### src/rtl/imm_ext_pipe.sv
// Pipelined immediate extender: five extension modes into a 2-entry in-order output FIFO.
// Optional saturating illegal-mode counter on err_cnt, enabled by defining EXT_ERR_CNT_EN.
module imm_ext_pipe #(
  parameter int IN_W      = 16,
  parameter int OUT_W     = 32,
  parameter int TAG_W     = 5,
  parameter int ERR_CNT_W = 8
) (
  input  logic             clk,
  input  logic             rst,
  input  logic             in_valid,
  output logic             in_ready,
  input  logic [IN_W-1:0]  in_imm,
  input  logic [2:0]       in_extop,
  input  logic [TAG_W-1:0] in_tag,
  output logic             out_valid,
  input  logic             out_ready,
  output logic [OUT_W-1:0] out_imm,
  output logic [TAG_W-1:0] out_tag,
  output logic             out_illegal
`ifdef EXT_ERR_CNT_EN
  ,
  output logic [ERR_CNT_W-1:0] err_cnt
`endif
);

  localparam logic [1:0] CNT_EMPTY = 2'd0;
  localparam logic [1:0] CNT_ONE   = 2'd1;
  localparam logic [1:0] CNT_FULL  = 2'd2;

  // Returns {illegal, extended}; illegal modes produce a zero result.
  function automatic logic [OUT_W:0] ext_imm(input logic [IN_W-1:0] imm,
                                             input logic [2:0]      op);
    logic signed [IN_W-1:0]  s_imm;
    logic signed [OUT_W-1:0] s_ext;
    logic [OUT_W-1:0]        z_ext;
    logic [OUT_W-1:0]        res;
    logic                    ill;
    s_imm = imm;
    s_ext = OUT_W'(s_imm);
    z_ext = {{(OUT_W-IN_W){1'b0}}, imm};
    ill   = 1'b0;
    case (op)
      3'b000:  res = z_ext;
      3'b001:  res = s_ext;
      3'b010:  res = z_ext << (OUT_W - IN_W);
      3'b011:  res = s_ext <<< 2;
      3'b100:  res = z_ext << 2;
      default: begin
        res = '0;
        ill = 1'b1;
      end
    endcase
    return {ill, res};
  endfunction

  logic [1:0]       r_count;
  logic [OUT_W-1:0] r_imm_hd, r_imm_tl;
  logic [TAG_W-1:0] r_tag_hd, r_tag_tl;
  logic             r_ill_hd, r_ill_tl;

  logic             w_push;
  logic             w_pop;
  logic [OUT_W:0]   w_ext;
  logic [OUT_W-1:0] w_new_imm;
  logic             w_new_ill;

  assign in_ready  = !rst && (r_count != CNT_FULL);
  assign out_valid = (r_count != CNT_EMPTY);
  assign w_push    = in_valid && in_ready;
  assign w_pop     = out_valid && out_ready;

  assign w_ext     = ext_imm(in_imm, in_extop);
  assign w_new_imm = w_ext[OUT_W-1:0];
  assign w_new_ill = w_ext[OUT_W];

  // Head entry always drives the outputs; it is left untouched on the final pop.
  always_ff @(posedge clk or posedge rst) begin
    if (rst) begin
      r_count  <= CNT_EMPTY;
      r_imm_hd <= '0;
      r_imm_tl <= '0;
      r_tag_hd <= '0;
      r_tag_tl <= '0;
      r_ill_hd <= 1'b0;
      r_ill_tl <= 1'b0;
    end else begin
      case (r_count)
        CNT_EMPTY: begin
          if (w_push) begin
            r_imm_hd <= w_new_imm;
            r_tag_hd <= in_tag;
            r_ill_hd <= w_new_ill;
            r_count  <= CNT_ONE;
          end
        end
        CNT_ONE: begin
          if (w_push && w_pop) begin
            r_imm_hd <= w_new_imm;
            r_tag_hd <= in_tag;
            r_ill_hd <= w_new_ill;
          end else if (w_push) begin
            r_imm_tl <= w_new_imm;
            r_tag_tl <= in_tag;
            r_ill_tl <= w_new_ill;
            r_count  <= CNT_FULL;
          end else if (w_pop) begin
            r_count  <= CNT_EMPTY;
          end
        end
        CNT_FULL: begin
          if (w_pop) begin
            r_imm_hd <= r_imm_tl;
            r_tag_hd <= r_tag_tl;
            r_ill_hd <= r_ill_tl;
            r_count  <= CNT_ONE;
          end
        end
        default: r_count <= CNT_EMPTY;
      endcase
    end
  end

  assign out_imm     = r_imm_hd;
  assign out_tag     = r_tag_hd;
  assign out_illegal = r_ill_hd;

`ifdef EXT_ERR_CNT_EN
  logic [ERR_CNT_W-1:0] r_err_cnt;

  always_ff @(posedge clk or posedge rst) begin
    if (rst) begin
      r_err_cnt <= '0;
    end else if (w_push && w_new_ill && (r_err_cnt != {ERR_CNT_W{1'b1}})) begin
      r_err_cnt <= r_err_cnt + 1'b1;
    end
  end

  assign err_cnt = r_err_cnt;
`else
  logic [ERR_CNT_W-1:0] w_unused_err_cnt;
  assign w_unused_err_cnt = '0;
`endif

endmodule

### config.mk
export PLATFORM = asap7
export DESIGN_NAME = imm_ext_pipe
export DESIGN_NICKNAME = d
export VERILOG_FILES = /design/src/rtl/imm_ext_pipe.sv
export SDC_FILE = /design/constraint.sdc
export NUM_CORES = 1
export LEC_CHECK = 0
export ABC_AREA = 1
export BUFFER_PORTS_ARGS = -buffer_cell BUFx4_ASAP7_75t_R
export CAP_MARGIN = 10
export CORE_MARGIN = 3
export CORE_UTILIZATION = 53
export CORNER = TC
export CTS_CLUSTER_DIAMETER = 20
export DETAILED_ROUTE_END_ITERATION = 6
export PLACE_DENSITY = 0.85
export SYNTH_ARGS = -nofsm -noshare
export SYNTH_HDL_FRONTEND = slang
export SYNTH_SLANG_ARGS = --single-unit
### constraint.sdc
# times in ps, capacitances in fF
create_clock -name clk -period 410 [get_ports clk]
set_input_delay 0 -clock clk [delete_from_list [all_inputs] [get_ports clk]]
set_output_delay 0 -clock clk [all_outputs]
set_load 2 [all_outputs]
==> flow_metrics.env, run 1 <==
export IMPL_drt_first_iter_violations=86
export IMPL_grt_usage_pct=5.80
export IMPL_timing_fmax_ghz=2.96
export IMPL_setup_violations=0
export IMPL_critPathLaunchType="flip-flop"
export IMPL_root_buffer="BUFx4"
export IMPL_p_clk_share_pct=12.6
export IMPL_cp_startpoint="r_count[0]$_DFFE_PP0P_"
export IMPL_gp_congestion=0.556
export IMPL_grt_max_degree=79
export IMPL_core_sq_um=120
export IMPL_max_stage_delay_ps=88
export IMPL_tightest_slew_ps=263
export IMPL_diodes=0
export IMPL_io_pins=68
export IMPL_combPwrFrac_pct=47.9
export IMPL_setup_worst_path_class="reg2reg"
export IMPL_drive_gt1_share_pct=21.2
export IMPL_overflow=0
export IMPL_die_width_um=17.2
export IMPL_cp_end_kind="flip-flop"
export IMPL_drt_total_wl_um=1400
export IMPL_whs_ps=2.34
export IMPL_numPortBuffers=67
export IMPL_hold_viol_final=0
export IMPL_clkSlewWorstSetupHoldPaths_ps=27
export IMPL_die_area_sq_um=296
export IMPL_rsz0062_at_grt="false"
export IMPL_reg2reg_from="r_count[0]$_DFFE_PP0P_"
export IMPL_tns_ps=0
export IMPL_cp_max_fo=23
export IMPL_grt_pass1_wl_um=2280
export IMPL_status="completed"
export IMPL_ant_nets=0
export IMPL_slew_headroom_pct=17.8
export IMPL_avgSynthCellArea_sq_um=0.135
export IMPL_seqPwrFrac_pct=39.5
export IMPL_start_util_pct=55.3
export IMPL_post_cts_repair_setup_buffers=0
export IMPL_cts_resized=0
export IMPL_cpMostUsedCell="INVx2"
export IMPL_hp_start="in_valid"
export IMPL_postSynthCellCount=491
export IMPL_layout_nets=695
export IMPL_h_tree_depth=3
export IMPL_internal_power_uw=644
export IMPL_routedWlPerCell_um=1.86
export IMPL_cp_slowest_cell="DFFASRHQNx1"
export IMPL_drt_first_pass_iters=4
export IMPL_via_per_inst=6.35
export IMPL_die_h_um=17.2
export IMPL_final_core_util_pct=67.6
export IMPL_cts_tree="built"
export IMPL_async_reset_ff_share_pct=100
export IMPL_rows=40
export IMPL_sw_frac_of_total_pct=40.0
export IMPL_cp_arrival_ps=397
export IMPL_critPathRequiredTime_ps=469
export IMPL_dp_hpwl_um=1020
export IMPL_period_share_pct=82.3
export IMPL_num_vias=4770
export IMPL_fillers=634
export IMPL_worstPathCellList="INVx2 > AND4x1 > NAND2x1 > INVx2 > BUFx6f > NOR2x1 > AO21x1 > BUFx2"
export IMPL_clock_sinks=78
export IMPL_clock_latency_ps=64
export IMPL_syn_to_final_growth_pct=22.2
export IMPL_leakage_uw=0.0556
export IMPL_ys_seq_area_share_pct=44.5
export IMPL_yosys_register_bits=78
export IMPL_route_detailed_drc=0
export IMPL_post_route_min_period_ps=337
export IMPL_hold_path_class="in2reg"
export IMPL_power_density_nw_per_um2=13200
export IMPL_grt_pass1_vias=4594
export IMPL_maxCapViolCount=0
export IMPL_synthFlopType="DFFASRHQNx1"
export IMPL_synth_cell_area_sq_um=66.4
export IMPL_skew_ps=4.14
export IMPL_cts_buffers=9
export IMPL_yosysUniqueCellTypes=19
export IMPL_power_switching_uw=429
export IMPL_slew_viol_final=0
export IMPL_synth_warnings=1
export IMPL_clockBufferDepth=2
export IMPL_peakVddDrop_uv=6580
==> sequential cells by signal (all words and copies together) (netlist names) <==
signal	cells
out_imm	32
out_tag	5
r_imm_tl	32
r_count	2
r_tag_tl	5
r_ill_tl	1
out_illegal	1
==> routing by layer <==
| layer | wire [um] | vias to the layer above | share of wire (%) | global-route usage, % |
|---|---|---|---|---|
| M1 | - | 1845 | - | - |
| M2 | 467 | 2580 | 33 | 11.8 |
| M3 | 704 | 288 | 50 | 11.7 |
| M4 | 169 | 55 | 12 | 2.56 |
| M5 | 58 | 2 | 4.1 | 2.10 |
| M6 | 0 | 0 | 0 | 0 |
| M7 | 0 | - | 0 | 0 |
==> cell families after synthesis <==
group	Yosys count	share of synthesized area, %
buf+inv	103	10.0
compound gates	193	29.7
simple gates	116	15.7
flops	78	44.5
other cells	1	0.0658
==> area by class of cell <==
class | instances | area [sq um] | area share (%)
timing repair buffer | 119 | 11.0 | 13.5
tap | 80 | 2.33 | 2.87
inverter | 72 | 3.21 | 3.95
clock inverter | 5 | 0.408 | 0.503
tie | 78 | 3.41 | 4.20
clock buffer | 10 | 1.12 | 1.38
multi-input combinational | 309 | 30.2 | 37.2
sequential | 78 | 29.6 | 36.4
==> worst max-delay path: cells and delay by family, from the launching register on <==
kind,cells,cell delay [ps]
AND/OR/NAND/NOR,3,70
flip-flops,1,88
buffers and inverters,4,147
AO/OA/AOI/OAI,1,23
==> cells in the mapped netlist (2+ instances only) <==
library cell | count | area, sq um
NAND2x1 | 28 | 2.45
AOI21x1 | 34 | 3.97
BUFx3 | 3 | 0.262
DFFASRHQNx1 | 78 | 29.6
NAND2x2 | 2 | 0.292
OAI21x1 | 62 | 7.23
BUFx6f | 8 | 1.17
BUFx12f | 3 | 0.787
AO21x1 | 96 | 8.40
AND3x1 | 2 | 0.175
NOR3x1 | 2 | 0.321
INVx1 | 69 | 3.02
INVx2 | 3 | 0.175
AND2x2 | 2 | 0.175
NOR2x1 | 79 | 6.91
BUFx2 | 17 | 1.24
==> power by group through the flow <==
stage | registers [uW] | logic, uW | clock network, uW
6_report | 423 | 514 | 136
3_3_place_gp | 427 | 495 | 0
3_5_place_dp | 430 | 502 | 0
2_1_floorplan | 417 | 413 | 0
4_1_cts | 423 | 520 | 136
5_1_grt | 430 | 545 | 143
==> through the flow <==
step           cells  cell area [sq um]  worst slack, ps  power (uW)
2_1_floorplan    568               69.8             93.2         830
3_3_place_gp     692               76.5              103         922
3_5_place_dp     692               76.5             94.1         931
4_1_cts          750               81.1             74.3        1080
5_1_grt          751               81.2             57.4        1120
6_report         751               81.2             72.6        1070
==> repair_timing <==
| item | 4_1_cts | 5_1_grt |
|---|---|---|
| hold buffers | 43 | 1 |
| hold endpoints to repair | 76 | 1 |
| setup endpoints to repair | 0 | 0 |
==> path summary, 6_finish.rpt <==
check                                           end  slack [ps]  cells past startpoint
max reg2reg                 r_tag_tl[0]$_DFFE_PP0P_          73                      8
min in group asynchronous   r_imm_tl[1]$_DFFE_PP0P_           8                      3
min reg2reg                r_imm_tl[16]$_DFFE_PP0P_          60                      1
max in group asynchronous   r_imm_tl[9]$_DFFE_PP0P_         327                      3
min                         out_imm[16]$_DFFE_PP0P_           2                      6
max                         r_tag_tl[0]$_DFFE_PP0P_          73                      8
==> layout by cell type, fill, tap and decap left out, types with 4 or more instances in the layout <==
cell / instances
AO21x1: 96
AOI21x1: 34
BUFx2: 44
BUFx3: 4
BUFx4: 76
BUFx6f: 4
DFFASRHQNx1: 78
INVx1: 68
INVx2: 4
NAND2x1: 28
NOR2x1: 79
OAI21x1: 62
TIEHIx1: 78
Power figures use the tool's default switching activity.
==> run 2, diff against run 1 <==
--- a/config.mk
+++ b/config.mk
@@ -9,11 +9,11 @@
 export BUFFER_PORTS_ARGS = -buffer_cell BUFx4_ASAP7_75t_R
 export CAP_MARGIN = 10
 export CORE_MARGIN = 3
-export CORE_UTILIZATION = 53
+export CORE_UTILIZATION = 59
 export CORNER = TC
 export CTS_CLUSTER_DIAMETER = 20
 export DETAILED_ROUTE_END_ITERATION = 6
-export PLACE_DENSITY = 0.85
+export PLACE_DENSITY = 0.89
 export SYNTH_ARGS = -nofsm -noshare
 export SYNTH_HDL_FRONTEND = slang
 export SYNTH_SLANG_ARGS = --single-unit
==> constraint.sdc (replaced) <==
# times in ps, capacitances in fF
create_clock -name clk -period 320 [get_ports clk]
set_input_delay 0 -clock clk [delete_from_list [all_inputs] [get_ports clk]]
set_output_delay 0 -clock clk [all_outputs]
set_load 2 [all_outputs]
==> run 2 against run 1 <==
Compared with the run above:
- combinational power grew 36%
- die area fell by 6.7%
- critical endpoint is now r_tag_tl[2]$_DFFE_PP0P_
- via count increased by 5.8%
- cell count grew 5.5%
- power up 32%
- critical path type unchanged
- register-to-register slack got worse by 62 ps
==> flow_metrics.env, run 2 (synthesis gave the netlist of run 1 again) <==
export IMPL_gp_congestion=0.570
export IMPL_layout_setup_ws_ps=11.0
export IMPL_peakVddDrop_uv=7450
export IMPL_grt_usage_pct=6.49
export IMPL_setup_worst_path_class="reg2reg"
export IMPL_slew_viol_final=0
export IMPL_rsz0062_at_grt="false"
export IMPL_die_h_um=16.6
export IMPL_fillers=479
export IMPL_cts_tree="built"
export IMPL_maxCapViolCount=0
export IMPL_dp_hpwl_um=1060
export IMPL_status="completed"
export IMPL_final_area_sq_um=84.5
export IMPL_critPathRequiredTime_ps=384
export IMPL_use_m2_pct=13.2
export IMPL_drt_first_pass_iters=4
export IMPL_clock_latency_ps=67
export IMPL_overflow=0
export IMPL_drive_gt1_share_pct=26.1
export IMPL_max_stage_delay_ps=92
export IMPL_tns_ps=0
export IMPL_cts_resized=0
export IMPL_grt_max_degree=79
export IMPL_most_common_layout_cells="AO21x1, BUFx2, NOR2x1"
export IMPL_hold_path_class="in2reg"
export IMPL_num_vias=5045
export IMPL_start_util_pct=61.2
export IMPL_multiInputGateArea_sq_um=30.2
export IMPL_cp_slowest_cell="DFFASRHQNx1"
export IMPL_h_tree_depth=3
export IMPL_diodes=0
export IMPL_routedWlPerCell_um=1.91
export IMPL_timing_fmax_ghz=3.24
export IMPL_io_pins=68
export IMPL_leakage_uw=0.0595
export IMPL_use_m4_pct=2.71
export IMPL_core_sq_um=109
export IMPL_clockBufferDepth=2
export IMPL_worstPathCellList="INVx2 > AND4x1 > NAND2x1 > INVx2 > BUFx3 > NOR2x1 > AO21x1 > BUFx2"
export IMPL_pre_cts_ws_ps=25.5
export IMPL_mostFrequentLayoutCell="AO21x1"
export IMPL_cp_end_kind="flip-flop"
export IMPL_place_area_sq_um=76.9
export IMPL_cts_buffers=9
export IMPL_power_density_nw_per_um2=16800
export IMPL_clkSlewWorstSetupHoldPaths_ps=41
export IMPL_ant_nets=0
export IMPL_clock_sinks=78
export IMPL_grt_pass1_vias=4757
export IMPL_drt_total_wl_um=1510
export IMPL_grtUsagem3_pct=13.6
export IMPL_die_area_sq_um=276
export IMPL_die_width_um=16.6
export IMPL_cpMostUsedCell="INVx2"
export IMPL_cp_max_fo=16
export IMPL_critPathLaunchType="flip-flop"
export IMPL_seqCellArea_sq_um=29.6
export IMPL_root_buffer="BUFx2"
export IMPL_numPortBuffers=67
export IMPL_syn_to_final_growth_pct=27.3
export IMPL_tightest_slew_ps=270
export IMPL_period_share_pct=96.6
export IMPL_skew_ps=7.58
export IMPL_via_per_inst=6.37
export IMPL_grt_pass1_wl_um=2400
export IMPL_drt_first_iter_violations=141
export IMPL_slew_headroom_pct=15.8
export IMPL_hold_viol_final=0
export IMPL_cp_arrival_ps=373
export IMPL_setup_violations=0
export IMPL_route_detailed_drc=0
export IMPL_rows=38
export IMPL_grt_most_used_layer="M3"
export IMPL_post_route_min_period_ps=309
export IMPL_layout_nets=739
run 2: worst paths after layout:
path	startpoint	to	slack, ps	cells after the start
worst max-delay path	r_count[0]$_DFFE_PP0P_	r_tag_tl[2]$_DFFE_PP0P_	11	8
worst min-delay path	in_imm[14]	out_imm[16]$_DFFE_PP0P_	3	6
worst max register to register	r_count[0]$_DFFE_PP0P_	r_tag_tl[2]$_DFFE_PP0P_	11	8
worst min register to register	r_imm_tl[16]$_DFFE_PP0P_	r_imm_tl[16]$_DFFE_PP0P_	58	1
max in group asynchronous	rst	out_imm[15]$_DFFE_PP0P_	228	4
min in group asynchronous	rst	r_count[0]$_DFFE_PP0P_	11	4
run 2: area by class of cell:
class	instances	share of cell area, %
clock buffers	14	1.72
clock inverters	2	0.172
repair buffers	163	17.0
inverters	72	3.79
multi-input cells	309	35.7
flip-flops and latches	78	35.0
well taps	76	2.62
tie cells	78	4.04
run 2: metrics by stage:
stage          total power [uW]  utilization [%]  hold slack, ps  cells
3_5_place_dp               1210             70.8            34.0    693
5_1_grt                    1470             77.9           0.842    792
3_3_place_gp               1190             70.8            34.0    693
4_1_cts                    1420             77.5           0.904    787
2_1_floorplan              1060                -            5.67    568
6_report                   1420             77.9            3.00    792
run 2: repair_timing:
action | CTS | global route
hold buffers | 78 | 5
hold endpoints to repair | 77 | 6
setup buffers | 0 | 0
run 2: per-layer routing:
| metal | up-vias | routed length, um | part of all wire, % |
|---|---|---|---|
| M7 | - | 0 | 0 |
| M6 | 0 | 0 | 0 |
| M5 | 0 | 65 | 4.3 |
| M4 | 60 | 171 | 11 |
| M3 | 330 | 786 | 52 |
| M2 | 2721 | 486 | 32 |
| M1 | 1934 | - | - |
run 2: critical path: cells and delay by family, from the launching register on:
family / cells / cell delay [ps]
compound gates: 1 / 24
simple gates: 3 / 74
buf+inv: 4 / 110
flops: 1 / 92
run 2: where the power goes:
group	leakage (uW)	switching, uW	internal, uW	total [uW]
clock network	0.00186	99.5	78.0	178
logic	0.0450	368	330	698
registers	0.0126	93.9	448	542
total	0.0595	561	856	1420
